### src/rtl/estacionamiento_if.sv
// Sensor inputs and status/pulse outputs of the parking-lot passage controller.
// The controller uses the slave modport; the driving environment uses master.
interface estacionamiento_if #(
  parameter int WIDTH = 3
) ();
  logic             sens_a;
  logic             sens_b;
  logic             up;
  logic             down;
  logic [WIDTH-1:0] count;
  logic             full;
  logic             empty;
  logic             gate_open;
  logic             denied;
  logic             err;

  modport master (
    output sens_a, sens_b,
    input  up, down, count, full, empty, gate_open, denied, err
  );

  modport slave (
    input  sens_a, sens_b,
    output up, down, count, full, empty, gate_open, denied, err
  );
endinterface

### src/rtl/estacionamiento_ctrl.sv
// Parking-lot passage controller: decodes the two photo-sensor sequence into
// entry/exit events, keeps occupancy, and drives the barrier and event pulses.
module estacionamiento_ctrl #(
  parameter int CAPACITY = 7,
  parameter int WIDTH    = 3,
  parameter int TIMEOUT  = 1000
) (
  input  logic              clk,
  input  logic              reset,
  estacionamiento_if.slave  bus
);

  localparam int TW = $clog2(TIMEOUT + 1);

  typedef enum logic [3:0] {
    IDLE, EN1, EN2, EN3, EX1, EX2, EX3, REJ, ABORT
  } state_t;

  state_t           state, nxt;
  logic             a_p0, a_p1, b_p0, b_p1;
  logic [1:0]       s;
  logic [TW-1:0]    tmr;
  logic [WIDTH-1:0] cnt_n;
  logic             up_n, dn_n, den_n, err_n;

  function automatic logic in_passage(input state_t st);
    return (st == EN1) || (st == EN2) || (st == EN3) ||
           (st == EX1) || (st == EX2) || (st == EX3);
  endfunction

  // Stage p0/p1: two-flop synchronizers for the asynchronous sensors
  always_ff @(posedge clk or negedge reset) begin
    if (!reset) begin
      a_p0 <= 1'b0;
      a_p1 <= 1'b0;
      b_p0 <= 1'b0;
      b_p1 <= 1'b0;
    end else begin
      a_p0 <= bus.sens_a;
      a_p1 <= a_p0;
      b_p0 <= bus.sens_b;
      b_p1 <= b_p0;
    end
  end

  assign s = {a_p1, b_p1};

  always_comb begin
    nxt   = state;
    up_n  = 1'b0;
    dn_n  = 1'b0;
    den_n = 1'b0;
    err_n = 1'b0;
    unique case (state)
      IDLE: case (s)
        2'b10: if (bus.full) begin nxt = REJ; den_n = 1'b1; end else nxt = EN1;
        2'b01: nxt = EX1;
        2'b11: begin nxt = ABORT; err_n = 1'b1; end
        default: ;
      endcase
      EN1: case (s)
        2'b11: nxt = EN2;
        2'b00: nxt = IDLE;
        2'b01: begin nxt = ABORT; err_n = 1'b1; end
        default: ;
      endcase
      EN2: case (s)
        2'b01: nxt = EN3;
        2'b10: nxt = EN1;
        2'b00: begin nxt = ABORT; err_n = 1'b1; end
        default: ;
      endcase
      EN3: case (s)
        2'b00: begin
          nxt = IDLE;
          // A completion at capacity can only follow a race past REJ; flag it.
          if (bus.count == WIDTH'(CAPACITY)) err_n = 1'b1;
          else                               up_n  = 1'b1;
        end
        2'b11: nxt = EN2;
        2'b10: begin nxt = ABORT; err_n = 1'b1; end
        default: ;
      endcase
      EX1: case (s)
        2'b11: nxt = EX2;
        2'b00: nxt = IDLE;
        2'b10: begin nxt = ABORT; err_n = 1'b1; end
        default: ;
      endcase
      EX2: case (s)
        2'b10: nxt = EX3;
        2'b01: nxt = EX1;
        2'b00: begin nxt = ABORT; err_n = 1'b1; end
        default: ;
      endcase
      EX3: case (s)
        2'b00: begin
          nxt = IDLE;
          if (bus.count == '0) err_n = 1'b1;
          else                 dn_n  = 1'b1;
        end
        2'b11: nxt = EX2;
        2'b01: begin nxt = ABORT; err_n = 1'b1; end
        default: ;
      endcase
      REJ, ABORT: if (s == 2'b00) nxt = IDLE;
      default: nxt = IDLE;
    endcase
    // A stalled passage (no state change) aborts once the timer expires.
    if (in_passage(state) && (nxt == state) && (tmr == TW'(TIMEOUT - 1))) begin
      nxt   = ABORT;
      err_n = 1'b1;
    end
    cnt_n = bus.count;
    if (up_n) cnt_n = bus.count + 1'b1;
    if (dn_n) cnt_n = bus.count - 1'b1;
  end

  // Stage p2: state, timer, occupancy and all registered outputs
  always_ff @(posedge clk or negedge reset) begin
    if (!reset) begin
      state         <= IDLE;
      tmr           <= '0;
      bus.count     <= '0;
      bus.full      <= 1'b0;
      bus.empty     <= 1'b1;
      bus.gate_open <= 1'b0;
      bus.up        <= 1'b0;
      bus.down      <= 1'b0;
      bus.denied    <= 1'b0;
      bus.err       <= 1'b0;
    end else begin
      state <= nxt;
      if (nxt != state || !in_passage(state)) tmr <= '0;
      else                                    tmr <= tmr + 1'b1;
      bus.count     <= cnt_n;
      bus.full      <= (cnt_n == WIDTH'(CAPACITY));
      bus.empty     <= (cnt_n == '0);
      bus.gate_open <= in_passage(nxt);
      bus.up        <= up_n;
      bus.down      <= dn_n;
      bus.denied    <= den_n;
      bus.err       <= err_n;
    end
  end

endmodule

### src/flat_wrapper.sv
// flat-port wrapper written by rule: the top's interface ports become plain ports
module estacionamiento_ctrl_flat 
#(
  parameter int CAPACITY = 7,
  parameter int WIDTH    = 3,
  parameter int TIMEOUT  = 1000
)
  (clk, reset, bus_sens_a, bus_sens_b, bus_up, bus_down, bus_count, bus_full, bus_empty, bus_gate_open, bus_denied, bus_err);
  estacionamiento_if #(.WIDTH(WIDTH)) bus_i ();
  input  logic clk;
  input  logic reset;
  input wire logic [$bits(bus_i.sens_a)-1:0] bus_sens_a;
  input wire logic [$bits(bus_i.sens_b)-1:0] bus_sens_b;
  output wire logic [$bits(bus_i.up)-1:0] bus_up;
  output wire logic [$bits(bus_i.down)-1:0] bus_down;
  output wire logic [$bits(bus_i.count)-1:0] bus_count;
  output wire logic [$bits(bus_i.full)-1:0] bus_full;
  output wire logic [$bits(bus_i.empty)-1:0] bus_empty;
  output wire logic [$bits(bus_i.gate_open)-1:0] bus_gate_open;
  output wire logic [$bits(bus_i.denied)-1:0] bus_denied;
  output wire logic [$bits(bus_i.err)-1:0] bus_err;
  assign bus_i.sens_a = bus_sens_a;
  assign bus_i.sens_b = bus_sens_b;
  assign bus_up = bus_i.up;
  assign bus_down = bus_i.down;
  assign bus_count = bus_i.count;
  assign bus_full = bus_i.full;
  assign bus_empty = bus_i.empty;
  assign bus_gate_open = bus_i.gate_open;
  assign bus_denied = bus_i.denied;
  assign bus_err = bus_i.err;
  estacionamiento_ctrl #(.CAPACITY(CAPACITY), .WIDTH(WIDTH), .TIMEOUT(TIMEOUT)) u_core (.clk(clk), .reset(reset), .bus(bus_i));
endmodule
### config.mk
export PLATFORM = asap7
export DESIGN_NAME = estacionamiento_ctrl_flat
export DESIGN_NICKNAME = d
export VERILOG_FILES = /design/src/rtl/estacionamiento_if.sv /design/src/rtl/estacionamiento_ctrl.sv /design/src/flat_wrapper.sv
export SDC_FILE = /design/constraint.sdc
export NUM_CORES = 1
export LEC_CHECK = 0
export ABC_AREA = 1
export BUFFER_PORTS_ARGS = -buffer_cell BUFx4_ASAP7_75t_R
export CORE_ASPECT_RATIO = 1.5
export CORE_MARGIN = 3
export CORE_UTILIZATION = 60
export CORNER = TC
export CTS_CLUSTER_SIZE = 25
export DETAILED_ROUTE_END_ITERATION = 6
export HOLD_SLACK_MARGIN = 2.0
export PLACE_DENSITY = 0.81
export SYNTH_ARGS = -nofsm -noshare
export SYNTH_HDL_FRONTEND = slang
export SYNTH_SLANG_ARGS = --single-unit
### constraint.sdc
# times in ps, capacitances in fF
create_clock -name clk -period 1106 [get_ports clk]
set_input_delay 0 -clock clk [delete_from_list [all_inputs] [get_ports clk]]
set_output_delay 0 -clock clk [all_outputs]
set_load 5 [all_outputs]
### asap7_excerpts/config.mk
# Excerpt of asap7/config.mk
# A value set with ?= is a default, which the design's own settings replace.
export DONT_USE_CELLS          = *x1p*_ASAP7* *xp*_ASAP7*
export DONT_USE_CELLS          += SDF* ICG*
export PLACE_DENSITY ?= 0.60
export MIN_ROUTING_LAYER       ?= M2
export MIN_CLK_ROUTING_LAYER   ?= M4
export MAX_ROUTING_LAYER       ?= M7
### asap7_excerpts/tech.lef
# Excerpt of asap7/lef/asap7_tech_1x_201209.lef
LAYER M2
  TYPE ROUTING ;
  DIRECTION HORIZONTAL ;
  WIDTH 0.018 ;
  PITCH 0.045 0.036 ;
END M2
LAYER M3
  TYPE ROUTING ;
  DIRECTION VERTICAL ;
  PITCH 0.036 ;
  WIDTH 0.018 ;
END M3
LAYER M4
  TYPE ROUTING ;
  DIRECTION HORIZONTAL ;
  PITCH 0.048 ;
  WIDTH 0.024 ;
END M4
LAYER M5
  TYPE ROUTING ;
  DIRECTION VERTICAL ;
  PITCH 0.048 ;
  WIDTH 0.024 ;
END M5
LAYER M6
  TYPE ROUTING ;
  DIRECTION HORIZONTAL ;
  PITCH 0.064 ;
  WIDTH 0.032 ;
END M6
LAYER M7
  TYPE ROUTING ;
  DIRECTION VERTICAL ;
  PITCH 0.064 ;
  WIDTH 0.032 ;
  TYPE ROUTING ;
  DIRECTION VERTICAL ;
END M7
# Excerpt of asap7/lef/asap7sc7p5t_28_R_1x_220121a.lef
SITE asap7sc7p5t
  CLASS CORE ;
  SIZE 0.054 BY 0.270 ;
END asap7sc7p5t
### asap7_excerpts/setRC.tcl
# Excerpt of asap7/setRC.tcl
# Resistance in kohm and capacitance in fF, per um of wire. Final timing uses extracted values instead.
set_layer_rc -layer M2 -resistance 4.62311E-02 -capacitance 1.84542E-01
set_layer_rc -layer M3 -resistance 3.63251E-02 -capacitance 1.53955E-01
set_layer_rc -layer M4 -resistance 2.03083E-02 -capacitance 1.89434E-01
set_layer_rc -layer M5 -resistance 1.93005E-02 -capacitance 1.71593E-01
set_layer_rc -layer M6 -resistance 1.18619E-02 -capacitance 1.76146E-01
set_layer_rc -layer M7 -resistance 1.25311E-02 -capacitance 1.47030E-01
set_wire_rc -signal -resistance 3.23151E-02 -capacitance 1.73323E-01
set_wire_rc -clock -resistance 5.13971E-02 -capacitance 1.44549E-01
### asap7_excerpts/cells.lib
/* Excerpt of the cell library that the flow read, with its values unchanged. It holds, for a
   selection of cell families, the type with the most total area after synthesis of run 1. It also
   covers part of the worst setup path after layout of run 1. Some of that path's arcs have their
   delay table, with only the index points near the path's slews and loads. Of an arc's conditions,
   only those that set its delay on the path are kept. Units and nominal conditions, the same in
   each file, are given once. Other cells, attributes and tables are omitted. */
/* asap7/lib/NLDM/asap7sc7p5t_AO_RVT_TT_nldm_211120.lib.gz */
library (asap7sc7p5t_AO_RVT_TT_nldm_211120) {
  delay_model : table_lookup;
  capacitive_load_unit (1,ff);
  leakage_power_unit : "1pW";
  time_unit : "1ps";
  voltage_unit : "1V";
  nom_temperature : 25;
  nom_voltage : 0.7;
  operating_conditions (PVT_0P7V_25C) {
    process : 1;
    temperature : 25;
    voltage : 0.7;
  }
  lu_table_template (delay_template_7x7_x1) {
    variable_1 : input_net_transition;
    variable_2 : total_output_net_capacitance;
  }
  cell (AOI22x1_ASAP7_75t_R) {
    area : 0.1458;
    pin (Y) {
      direction : output;
      function : "(!A1 * !B1) + (!A1 * !B2) + (!A2 * !B1) + (!A2 * !B2)";
      timing () {
        related_pin : "B1";
        timing_sense : negative_unate;
        timing_type : combinational;
        when : "(!A1 * A2 * B2)";
        cell_rise (delay_template_7x7_x1) {
          index_1 ("20, 40, 80, 160");
          index_2 ("1.44, 2.88");
          values ( \
            "19.5234, 25.144", \
            "24.1448, 30.409", \
            "30.847, 38.2892", \
            "40.1649, 49.9238" \
          );
        }
      }
    }
    pin (A1) {
      direction : input;
      capacitance : 1.07125;
    }
    pin (A2) {
      direction : input;
      capacitance : 1.20547;
    }
    pin (B1) {
      direction : input;
      capacitance : 0.977455;
    }
    pin (B2) {
      direction : input;
      capacitance : 1.12135;
    }
  }
}
/* asap7/lib/NLDM/asap7sc7p5t_INVBUF_RVT_TT_nldm_220122.lib.gz */
library (asap7sc7p5t_INVBUF_RVT_TT_nldm_211120) {
  lu_table_template (delay_template_7x7_x1) {
    variable_1 : input_net_transition;
    variable_2 : total_output_net_capacitance;
  }
  cell (INVx1_ASAP7_75t_R) {
    area : 0.04374;
    pin (Y) {
      direction : output;
      function : "!A";
      timing () {
        related_pin : "A";
        timing_sense : negative_unate;
        timing_type : combinational;
        cell_fall (delay_template_7x7_x1) {
          index_1 ("5, 10, 20, 40, 80, 160");
          index_2 ("0.72, 1.44, 2.88, 5.76");
          values ( \
            "6.00518, 8.39622, 13.0781, 22.4237", \
            "7.71302, 10.1596, 14.8368, 24.1492", \
            "10.1061, 13.3743, 18.4017, 27.697", \
            "13.269, 17.8226, 24.5832, 35.049", \
            "17.3575, 23.7179, 33.1966, 47.1425", \
            "22.5185, 31.2389, 44.3655, 63.7283" \
          );
        }
      }
    }
    pin (A) {
      direction : input;
      capacitance : 0.619928;
    }
  }
}
/* asap7/lib/NLDM/asap7sc7p5t_OA_RVT_TT_nldm_211120.lib.gz */
library (asap7sc7p5t_OA_RVT_TT_nldm_211120) {
  lu_table_template (delay_template_7x7_x1) {
    variable_1 : input_net_transition;
    variable_2 : total_output_net_capacitance;
  }
  cell (OA21x2_ASAP7_75t_R) {
    area : 0.10206;
    pin (Y) {
      direction : output;
      function : "(A1 * B) + (A2 * B)";
      timing () {
        related_pin : "B";
        timing_sense : positive_unate;
        timing_type : combinational;
        when : "(A1 * !A2)";
        cell_fall (delay_template_7x7_x1) {
          index_1 ("5, 10, 20, 40");
          index_2 ("1.44, 2.88");
          values ( \
            "16.9089, 19.8966", \
            "18.7101, 21.695", \
            "22.3075, 25.2924", \
            "28.3945, 31.4929" \
          );
        }
      }
    }
    pin (A1) {
      direction : input;
      capacitance : 0.554684;
    }
    pin (A2) {
      direction : input;
      capacitance : 0.584891;
    }
    pin (B) {
      direction : input;
      capacitance : 0.572654;
    }
  }
}
/* asap7/lib/NLDM/asap7sc7p5t_SEQ_RVT_TT_nldm_220123.lib */
library (asap7sc7p5t_SEQ_RVT_TT_nldm_220123) {
  lu_table_template (delay_template_7x7) {
    variable_1 : input_net_transition;
    variable_2 : total_output_net_capacitance;
  }
  cell (DFFASRHQNx1_ASAP7_75t_R) {
    area : 0.37908;
    leakage_power () {
      value : 288.555;
    }
    pin (QN) {
      direction : output;
      function : "IQN";
      timing () {
        related_pin : "CLK";
        timing_sense : non_unate;
        timing_type : rising_edge;
        cell_rise (delay_template_7x7) {
          index_1 ("40, 80");
          index_2 ("11.52, 23.04, 46.08");
          values ( \
            "114.05, 160.054, 251.087", \
            "121.97, 167.944, 259.157" \
          );
        }
      }
    }
    pin (CLK) {
      direction : input;
      capacitance : 0.462899;
    }
    pin (D) {
      direction : input;
      capacitance : 0.561679;
    }
    pin (RESETN) {
      direction : input;
      capacitance : 0.73979;
    }
    pin (SETN) {
      direction : input;
      capacitance : 1.07945;
    }
    ff (IQN,IQNN) {
      clear : "!SETN";
      clocked_on : "CLK";
      next_state : "!D";
      preset : "!RESETN";
    }
  }
}
/* asap7/lib/NLDM/asap7sc7p5t_SIMPLE_RVT_TT_nldm_211120.lib.gz */
library (asap7sc7p5t_SIMPLE_RVT_TT_nldm_211120) {
  lu_table_template (delay_template_7x7_x1) {
    variable_1 : input_net_transition;
    variable_2 : total_output_net_capacitance;
  }
  cell (NAND2x1_ASAP7_75t_R) {
    area : 0.08748;
    leakage_power () {
      value : 91.2355;
    }
    pin (Y) {
      direction : output;
      function : "(!A) + (!B)";
      timing () {
        related_pin : "B";
        timing_sense : negative_unate;
        timing_type : combinational;
        cell_rise (delay_template_7x7_x1) {
          index_1 ("40, 80");
          index_2 ("0.72, 1.44, 2.88, 5.76");
          values ( \
            "17.7759, 22.5123, 29.8862, 41.8162", \
            "24.1527, 30.6965, 40.686, 55.8825" \
          );
        }
      }
    }
    pin (A) {
      direction : input;
      capacitance : 0.990183;
    }
    pin (B) {
      direction : input;
      capacitance : 0.990331;
    }
  }
  cell (NOR2x1_ASAP7_75t_R) {
    area : 0.08748;
    leakage_power () {
      value : 82.0628;
    }
    pin (Y) {
      direction : output;
      function : "(!A * !B)";
    }
    pin (A) {
      direction : input;
      capacitance : 1.00136;
    }
    pin (B) {
      direction : input;
      capacitance : 1.01718;
    }
  }
  cell (NOR3x1_ASAP7_75t_R) {
    area : 0.16038;
    pin (Y) {
      direction : output;
      function : "(!A * !B * !C)";
      timing () {
        related_pin : "B";
        timing_sense : negative_unate;
        timing_type : combinational;
        cell_fall (delay_template_7x7_x1) {
          index_1 ("40, 80, 160, 320");
          index_2 ("0.72, 1.44");
          values ( \
            "20.5131, 23.8804", \
            "27.4374, 32.2377", \
            "37.5219, 43.7887", \
            "52.1213, 60.4333" \
          );
        }
      }
    }
    pin (A) {
      direction : input;
      capacitance : 1.31584;
    }
    pin (B) {
      direction : input;
      capacitance : 1.27821;
    }
    pin (C) {
      direction : input;
      capacitance : 1.2352;
    }
  }
  cell (OR3x1_ASAP7_75t_R) {
    area : 0.08748;
    pin (Y) {
      direction : output;
      function : "(A) + (B) + (C)";
      timing () {
        related_pin : "A";
        timing_sense : positive_unate;
        timing_type : combinational;
        cell_fall (delay_template_7x7_x1) {
          index_1 ("10, 20");
          index_2 ("0.72, 1.44");
          values ( \
            "26.7856, 30.3813", \
            "29.6559, 33.2429" \
          );
        }
      }
    }
    pin (A) {
      direction : input;
      capacitance : 0.591509;
    }
    pin (B) {
      direction : input;
      capacitance : 0.553062;
    }
    pin (C) {
      direction : input;
      capacitance : 0.553348;
    }
  }
}
=== Word level (Yosys, flattened, before mapping) ===
Cells that the tools add are included.

* $mul: 0
* Shifts and indexed selects: 0
* Order comparisons: 0
* Reduce and logical (&&, ||, !) cells: 20
* Muxes and demuxes: 33
* Add/subtract/negate cells: 3
* Divide/modulo/power cells: 0
* Equal/unequal tests: 22
* Bitwise logic cells: 0

{| class="wikitable"
|+ Operator list
! operator !! count
|-
| one-hot mux 4 bit (3 select lines) || 7
|-
| one-hot mux 4 bit (8 select lines) || 1
|-
| equality test 4 x 3 -> 1 bit, second input constant || 7
|-
| equality test 4 x 2 -> 1 bit, second input constant || 4
|-
| 2-to-1 mux 1 bit || 16
|-
| logical OR 1 bit || 11
|-
| adder 10 x 1 -> 10 bit, second input constant || 1
|-
| equality test 10 bit, second input constant || 1
|-
| 2-to-1 mux 10 bit || 1
|-
| 2-to-1 mux 3 bit || 3
|-
| equality test 4 x 1 -> 1 bit, second input constant || 2
|-
| 2-to-1 mux 4 bit || 2
|-
| equality test 3 bit, second input constant || 2
|-
| zero test 3 bit || 2
|-
| one-hot mux 1 bit (6 select lines) || 1
|-
| equality test 2 bit, second input constant || 2
|-
| equality test 4 bit || 1
|-
| equality test 4 bit, second input constant || 1
|-
| zero test 4 bit || 1
|-
| inequality test 4 bit || 1
|-
| one-hot mux 1 bit (2 select lines) || 2
|-
| OR reduction 2 bit || 2
|-
| adder 3 x 1 -> 3 bit, second input constant || 1
|-
| subtractor 3 x 1 -> 3 bit, second input constant || 1
|-
| 4 further kinds || 5
|}

* ROM bits: 0
* Memories kept: 0
* Bits of input ports: 4
* Bits in writable memories: 0
* Word-level logic and storage cells: 92
* Flip-flop bits (word level): 28
* Latch bits: 0

=== Longest topological paths before layout ===
Gate-level depths: netlist of run 1.

* Depth in word-level cells: 15
* Depth in mapped cells: 14
* Gate-level depth less buffers: 12

=== Worst setup path after synthesis of run 1 ===
Ideal clock, no wire load.

* Path type: register to register
* Start point: register u_core.state[2]
* End point: register u_core.tmr[1]
* Data arrival time: 347.4 ps
* Required time: 1078.0 ps
* Path buffers: 2
* Period minus slack after synthesis: 375.4 ps
* Stages on the path, launching flop included: 13
* Setup slack: 730.6 ps
* Path through: DFFASRHQNx1 > NAND2x2 > NOR2x1 > AOI22x1 > INVx2 > NOR2x2 > NAND3x1 > NAND2x2 > OA21x2 > BUFx3 > OAI21x1 > BUFx6f > NOR3x1

* Cells in the longest elaborated chain, start to end: 12
* Elaborated cells on any way between the ends: 32

{| class="wikitable"
|+ RTL lines
! item !! RTL line !! text
|-
| from (decl) || estacionamiento_ctrl.sv:19 || <nowiki>state_t state, nxt;</nowiki>
|-
| from (signal assigned) || estacionamiento_ctrl.sv:133 || <nowiki>state <= nxt;</nowiki>
|-
| parallel branches: the longest is 8 deep, another holds one-hot mux 4 bit (8 select lines) || n/a ||
|-
| 2-to-1 mux 4 bit (*) || estacionamiento_ctrl.sv:110 || <nowiki>if (in_passage(state) && (nxt == state) && (tmr == TW'(TIMEOUT - 1))) begin</nowiki>
|-
| named net u_core.nxt[1] || estacionamiento_ctrl.sv:19 ||
|-
| inequality test 4 bit (*) || estacionamiento_ctrl.sv:134 || <nowiki>if (nxt != state || !in_passage(state)) tmr <= '0;</nowiki>
|-
| logical OR 1 bit (*) || estacionamiento_ctrl.sv:134 ||
|-
| 2-to-1 mux 10 bit (*) || estacionamiento_ctrl.sv:134 ||
|-
| to (signal assigned) || estacionamiento_ctrl.sv:135 || <nowiki>else tmr <= tmr + 1'b1;</nowiki>
|-
| to (decl) || estacionamiento_ctrl.sv:22 || <nowiki>logic [TW-1:0] tmr;</nowiki>
|}

Mark *: on every way through the listed nets, which the timed path passes.

=== Worst setup path in the final report of run 1 ===
* Start point: register u_core.state[0]
* End point: register u_core.tmr[7]

* Cells in the longest elaborated chain, start to end: 12
* Elaborated cells on any way between the ends: 32

{| class="wikitable"
|+ RTL lines
! item !! RTL line
|-
| parallel branches: the longest is 10 deep, another holds one-hot mux 4 bit (8 select lines) || n/a
|-
| logical OR 1 bit (*) || estacionamiento_ctrl.sv:134
|-
| 2-to-1 mux 10 bit (*) || estacionamiento_ctrl.sv:134
|}

Mark *: on every way between the ends.

=== Use of the excerpt's cells after synthesis of run 1 ===
{| class="wikitable"
|+ Instances and area
! library cell !! count !! total area (um^2)
|-
| DFFASRHQNx1 || 28 || 10.614
|-
| NOR2x1 || 21 || 1.837
|-
| NOR3x1 || 11 || 1.764
|-
| NAND2x1 || 20 || 1.750
|-
| INVx1 || 33 || 1.443
|-
| OA21x2 || 5 || 0.510
|-
| OR3x1 || 3 || 0.262
|-
| AOI22x1 || 1 || 0.146
|-
| other types (24) || 95 || 11.372
|-
| total || 217 || 29.699
|}

=== Worst setup path after layout of run 1, arc by arc ===
With extracted wires. A load is pins plus wire; the timer also models wire resistance, so a delay can differ from the table's value at that load.

* Path type: register to register
* Launch clock arrival: 51.6 ps

{| class="wikitable"
|+ Arc by arc
! library cell !! pins !! edges !! input wire delay (ps) !! input transition (ps) !! fanout !! output load (fF) !! arc delay (ps)
|-
| DFFASRHQNx1 || CLK to QN || rise to rise || 0.0 || 45.3 || 13 || 14.12 || 124.5
|-
| INVx1 || A to Y || rise to fall || 1.9 || 139.4 || 3 || 3.36 || 44.4
|-
| NAND2x1 || B to Y || fall to rise || 0.2 || 53.3 || 2 || 2.18 || 29.4
|-
| NOR2x1 || B to Y || rise to fall || 0.2 || 43.5 || 4 || 4.04 || 31.0
|-
| AOI22x1 || B1 to Y || fall to rise || 0.2 || 43.8 || 2 || 2.77 || 30.6
|-
| INVx2 || A to Y || rise to fall || 0.3 || 44.5 || 2 || 2.77 || 17.4
|-
| OR3x1 || A to Y || fall to fall || 0.2 || 19.8 || 1 || 1.09 || 31.4
|-
| AOI21x1 || A2 to Y || fall to rise || 0.1 || 14.6 || 1 || 0.68 || 12.6
|-
| INVx1 || A to Y || rise to fall || 0.0 || 17.8 || 2 || 1.28 || 11.9
|-
| OA21x2 || B to Y || fall to fall || 0.1 || 13.1 || 3 || 2.74 || 22.4
|-
| OAI21x1 || A2 to Y || fall to rise || 0.3 || 16.0 || 10 || 14.55 || 65.9
|-
| NOR3x1 || B to Y || rise to fall || 2.2 || 144.3 || 1 || 1.12 || 38.9
|}

* Data arrival time: 517.6 ps
* Required time: 1152.5 ps
* Setup slack: 634.9 ps

==> results of run 1 <==
==> tightest hold or removal path: stages <==
cell   delay (ps)
BUFx2          13
BUFx2          15
BUFx4          21
BUFx2          57
==> worst paths after layout <==
path / cells past startpoint / end / slack (ps)
worst max register to register: 11 / u_core.tmr[7] / 635
min in group clk: 5 / u_core.b_p0 / 15
max in group asynchronous: 4 / u_core.bus.empty / 1027
worst min register to register: 1 / u_core.b_p1 / 45
worst max-delay path: 11 / u_core.tmr[7] / 635
worst min-delay path: 4 / u_core.bus.denied / 11
==> metal layers <==
metal	routed length [um]	vias to the layer above
M3	298	92
M4	34	15
M6	0	0
M7	0	-
M1	-	755
M5	14	0
M2	159	1068
==> power groups by stage <==
stage	registers, mW	logic, mW	clock network, mW
detailed placement	0.0351	0.0758	0
global placement	0.0349	0.0756	0
global route	0.0347	0.0801	0.0156
finish	0.0343	0.0763	0.0146
floorplan	0.0308	0.0748	0
CTS	0.0343	0.0765	0.0149
==> kinds of logic (layout without fill, tap and decap cells) <==
kind of cell | Yosys count | count (layout) | synth area share [%]
and+or+nand+nor | 93 | 93 | 34.12
DFF | 28 | 28 | 35.74
buffers and inverters | 48 | 68 | 9.818
other | 1 | 28 | 0.1473
AOI/OAI and AO/OA | 37 | 37 | 14.78
xor gates and xnor gates | 10 | 10 | 5.400
==> synth_stat cells (3+ instances only) <==
master / count / share of area [%]
OA21x2: 5 / 1.7
OR4x1: 4 / 1.4
NOR3x1: 11 / 5.9
AND2x2: 6 / 1.8
AO21x1: 5 / 1.5
NOR2x2: 3 / 1.5
INVx2: 5 / 0.98
NAND2x2: 5 / 2.5
OAI21x1: 8 / 3.1
OR3x1: 3 / 0.88
NOR2x1: 21 / 6.2
AND3x1: 10 / 2.9
NAND3x1: 6 / 3.2
NAND2x1: 20 / 5.9
DFFASRHQNx1: 28 / 36
BUFx6f: 6 / 2.9
XOR2x2: 7 / 3.8
AOI21x1: 13 / 5.1
XNOR2x2: 3 / 1.6
INVx1: 33 / 4.9
==> metrics by stage <==
step	instance area (um^2)	utilization, %	hold slack [ps]
floorplan	30.88	-	-26.67
global placement	32.98	69.49	12.60
detailed placement	32.98	69.49	12.66
CTS	34.18	72.01	12.34
global route	34.18	72.01	11.32
finish	34.18	72.01	11.34
==> cell type report <==
cell class / instances / area, um^2 / area share, %
clock buffers: 4 / 0.3937 / 1.152
repair buffers: 24 / 2.129 / 6.229
well taps: 62 / 1.808 / 5.290
tie cells: 28 / 1.225 / 3.584
multi-input cells: 140 / 16.13 / 47.18
flip-flops and latches: 28 / 10.61 / 31.06
inverters: 40 / 1.881 / 5.503
==> what timing repair did <==
item	in CTS	in global routing
setup buffers	0	0
endpoints found under the hold margin	30	0
hold buffers	11	0
==> run_results.csv, run 1 <==
group,metric,value,unit
logic_synthesis,synth_area,29.70,um^2
cts,cts_tree,"built",
logic_synthesis,synthesis.instances,217,
worst_setup_path,crit_required,1152,ps
routing,drt-pass1-iter-count,3,
logic_synthesis,ys_seq_area_share,35.74,%
worst_setup_path,crit_family,"compound AO/OA/AOI/OAI gates",
final_layout,final_cell_mix,"33 x INVx1, 28 x DFFASRHQNx1, 28 x TIEHIx1, 21 x NOR2x1, 20 x NAND2x1",
final_layout,fin_nets,269,
routing,drt_first_iter_violations,22,
final_layout,drive_gt1_share,25.38,%
final_layout,reg.largest.list,"u_core.tmr: 10 flops, u_core.state: 4 flops, u_core.bus.count: 3 flops",
worst_setup_path,critPathKind,"flip-flop to flip-flop",
sta,timing.final.crit_share,42.59,%
worst_setup_path,critPathLaunchType,"flip-flop",
routing,avgRoutedWirePerCell,1.552,um
global_routing,use_m3,8.934,%
worst_setup_path,reg2reg_from,"u_core.state[0]",
logic_synthesis,synth_top_flop_cell,"DFFASRHQNx1",
power,p_int,0.05627,mW
worst_setup_path,arrival,518,ps
power,p_per_area,3664,nW/um^2
global_routing,first_global_vias,1842,
placed_design,portBuffers,13,
power,seq_power_share,27.4,%
global_routing,grt_util_m2,6.864,%
sta,setup_slack,634.9,ps
min_path,hold_path_class,"input port to async pin",
sta,rsz0062_at_grt,"false",
routing,viasPerCell,5.920,
sta,max_freq,2123,MHz
cts,h-tree-depth,1,
worst_setup_path,worstSetupStartpoint,"u_core.state[0]",
logic_synthesis,yosysWarnings,1,
cts,clock-sinks,28,
routing,vias,1930,
worst_setup_path,crit_fanout,13,
job,drv_cap,0,
sta,setup-violations-final,0,
power,pwr-share-clk,11.7,%
floorplanning,fp-row-count,31,
sta,skew,5.030,ps
global_routing,grt-ovfl-total,0,
floorplanning,fp.coreArea,47.46,um^2
logic_synthesis,syn_avg_cell_area,0.1369,um^2
routing,antenna_left,0,
worst_setup_path,cp_slowest_cell,"DFFASRHQNx1",
global_routing,grt_max_degree,29,
sta,drv_slew,0,
final_layout,top_register,"u_core.tmr",
power,leakage,23.28,nW
cts,cts_buffers,3,
floorplanning,io_pins,14,
final_layout,largest_reg_flops,10,
floorplanning,initial_utilization,62.58,%
worst_setup_path,cp-end-kind,"flip-flop",
outcome,status,"complete, no violations",
global_routing,grt_pass1_wl,843,um
worst_setup_path,worstPathCellList,"INVx1 > NAND2x1 > NOR2x1 > AOI22x1 > INVx2 > OR3x1 > AOI21x1 > INVx1 > OA21x2 > OAI21x1 > NOR3x1",
cts,clk_latency,52,ps
floorplanning,die-area,171.7,um^2
worst_setup_path,cp_common_cell,"INVx1",
global_routing,grt_most_used_layer,"M3",
final_layout,diodes,0,
sta,finalHoldViolCount,0,
placed_design,place.gp.congestion,0.5077,
cts,cts_root_buffer,"BUFx2",
power,p_sw,0.06893,mW
final_layout,final_common_cell,"INVx1",
placed_design,dp_hpwl,399.8,um
power,swShare,55.05,%
power,combPwrFrac,60.9,%
routing,drc,0,
final_layout,synthToLayoutAreaGrowth,15.07,%
logic_synthesis,synthArstFlopShare,100.0,%
routing,routed_wl,506,um
sta,finalSetupTns,0,ps
sta,period_minus_slack,471.1,ps
final_layout,nFillCells,260,
sta,tightestPinTransition,144.4,ps
sta,slew-limit-headroom,54.88,%
power,ir_worst_vdd,1962,uV
global_routing,track_usage,3.714,%
floorplanning,die_w,11.74,um
placed_design,dp_cells,311,
final_layout,fin_cells,326,
cts,cts_resized,0,
global_routing,use_m4,0.7671,%
power,finalPower,0.1252,mW
worst_setup_path,critPathMaxStageDelay,124,ps
worst_setup_path,critical_path_buf_inv_count,3,
logic_synthesis,yosysUniqueCellTypes,32,
placed_design,place_ws,642.5,ps
cts,clock_path_buffers,2,
logic_synthesis,synth-seq-cells,28,
cts,clkTransAtPathRegs,46,ps
floorplanning,fp.dieH,14.62,um
Power figures use the tool's default switching activity.
==> run 2: changes to the inputs <==
==> constraint.sdc (replaced) <==
# times in ps, capacitances in fF
create_clock -name clk -period 440 [get_ports clk]
set_input_delay 0 -clock clk [delete_from_list [all_inputs] [get_ports clk]]
set_output_delay 0 -clock clk [all_outputs]
set_load 5 [all_outputs]
==> run 2 against run 1 <==
Compared with the run above:
- setup slack worse by 600 ps
- routed wire length is 3.6% lower
- sequential share of layout area is 0.35 points lower
- clock skew is 2.3 ps higher
- non-clock buffer count is 5 higher
- die area stayed put
- largest cell class unchanged
- power grew to 2.5 times the previous value
- global-route usage hardly changed
- final cell count is 1.5% higher
- worst hold slack worse by 2.5 ps
- register-to-register slack worse by 600 ps
==> run_results.csv, run 2 (synthesis gave the netlist of run 1 again) <==
group,metric,value,unit
outcome,status,"complete, no violations",
global_routing,grt-ovfl-total,0,
sta,skew,7.357,ps
sta,period_minus_slack,403.3,ps
sta,setup_slack,36.71,ps
worst_setup_path,critPathKind,"flip-flop to flip-flop",
final_layout,synthToLayoutAreaGrowth,16.40,%
routing,drc,0,
floorplanning,die-area,171.7,um^2
floorplanning,io_pins,14,
routing,antenna_left,0,
floorplanning,initial_utilization,62.58,%
job,drv_cap,0,
sta,slew-limit-headroom,60.87,%
cts,cts_resized,0,
sta,setup-violations-final,0,
placed_design,place_ws,13.48,ps
global_routing,grt_pass1_wl,851,um
final_layout,diodes,0,
worst_setup_path,cp-end-kind,"flip-flop",
cts,cts_tree,"built",
cts,clock_path_buffers,2,
worst_setup_path,rrSetupSlack,37,ps
cts,clk_latency,54,ps
placed_design,place.gp.congestion,0.5017,
final_layout,nFillCells,271,
final_layout,largest_reg_flops,10,
min_path,hold_path_class,"input port to async pin",
cts,clkTransAtPathRegs,46,ps
sta,rsz0062_at_grt,"false",
sta,finalSetupTns,0,ps
global_routing,grt_max_degree,29,
final_layout,drive_gt1_share,26.77,%
worst_setup_path,crit_required,473,ps
cts,cts_root_buffer,"BUFx2",
cts,cts_buffers,3,
worst_setup_path,reg2reg_to,"u_core.tmr[8]",
worst_setup_path,critPathLaunchType,"flip-flop",
cts,h-tree-depth,1,
worst_setup_path,reg2reg_from,"u_core.state[3]",
final_layout,fin_nets,274,
final_layout,reg.largest.list,"u_core.tmr: 10 flops, u_core.state: 4 flops, u_core.bus.count: 3 flops",
worst_setup_path,arrival,436,ps
global_routing,first_global_vias,1844,
routing,viasPerCell,5.755,
floorplanning,fp.coreArea,47.46,um^2
routing,vias,1905,
power,finalPower,0.3171,mW
cts,clock-sinks,28,
power,p_per_area,9172,nW/um^2
sta,drv_slew,0,
routing,drt-pass1-iter-count,3,
final_layout,final_common_cell,"INVx1",
sta,tightestPinTransition,125.2,ps
worst_setup_path,crit_fanout,10,
worst_setup_path,worst_r2r_path_depth,11,
routing,routed_wl,488,um
sta,timing.final.crit_share,91.66,%
sta,max_freq,2480,MHz
placed_design,portBuffers,13,
sta,finalHoldViolCount,0,
floorplanning,fp-row-count,31,
final_layout,final_cell_mix,"33 x INVx1, 28 x DFFASRHQNx1, 28 x TIEHIx1, 21 x NOR2x1, 20 x NAND2x1",
global_routing,track_usage,3.694,%
final_layout,top_register,"u_core.tmr",
routing,drt_first_iter_violations,37,
placed_design,dp_hpwl,399.2,um
power,leakage,23.86,nW
routing,avgRoutedWirePerCell,1.474,um
floorplanning,die_w,11.74,um
power,ir_worst_vdd,5962,uV
floorplanning,fp.dieH,14.62,um
run 2: cell type report:
class | count | area, um^2 | area share [%]
repair buffers | 29 | 2.624 | 7.592
multi-input cells | 140 | 16.13 | 46.65
clock buffers | 3 | 0.2187 | 0.6326
clock inverters | 1 | 0.07290 | 0.2109
tie cells | 28 | 1.225 | 3.543
flip-flops and latches | 28 | 10.61 | 30.70
inverters | 40 | 1.881 | 5.441
well taps | 62 | 1.808 | 5.230
run 2: per-stage QoR:
stage | area, um^2 | std cells | util, % | hold slack (ps)
after floorplan | 30.88 | 244 | - | -26.67
after CTS | 34.42 | 330 | 72.53 | 12.09
after global routing | 34.57 | 331 | 72.84 | 10.82
after global placement | 33.33 | 315 | 70.23 | 12.57
final | 34.57 | 331 | 72.84 | 8.846
after detailed placement | 33.33 | 315 | 70.23 | 12.64
run 2: repair_timing:
action / 4_1_cts / 5_1_grt
setup buffers: 0 / 1
endpoints found under the hold margin: 30 / 0
hold buffers: 11 / 0
setup endpoints to repair: 0 / 10
run 2: worst max-delay path, stage by stage, from the launching register on:
cell	delay, ps
DFFASRHQNx1	101
NAND2x2	49
NOR2x1	39
AOI22x1	31
INVx2	17
NOR2x2	14
NAND3x1	16
NAND2x2	19
OAI21x1	16
AOI21x1	21
NAND2x2	36
NOR3x1	20
run 2: worst max-delay path by stage:
stage / start / endpoint / slack [ps] / cells after the start
3_3_place_gp: u_core.state[3] / u_core.tmr[0] / 17 / 10
2_1_floorplan: u_core.state[2] / u_core.tmr[1] / 65 / 12
4_1_cts: u_core.state[2] / u_core.tmr[0] / 9 / 10
3_5_place_dp: u_core.state[3] / u_core.tmr[8] / 13 / 10
5_1_grt: u_core.state[3] / u_core.tmr[8] / 19 / 11
6_report: u_core.state[3] / u_core.tmr[8] / 37 / 11
run 2: metal layers:
metal	up-vias	wire, um	GRT usage, %
M1	765	-	-
M2	1049	157	7.124
M3	78	283	8.725
M4	13	31	0.7671
M5	0	15	0.9729
M6	0	0	0
M7	-	0	0
run 2: power by group:
group | internal, mW | switching (mW)
Sequential | 0.0663 | 0.0160
Clock | 0.00812 | 0.0224
Combinational | 0.0675 | 0.137
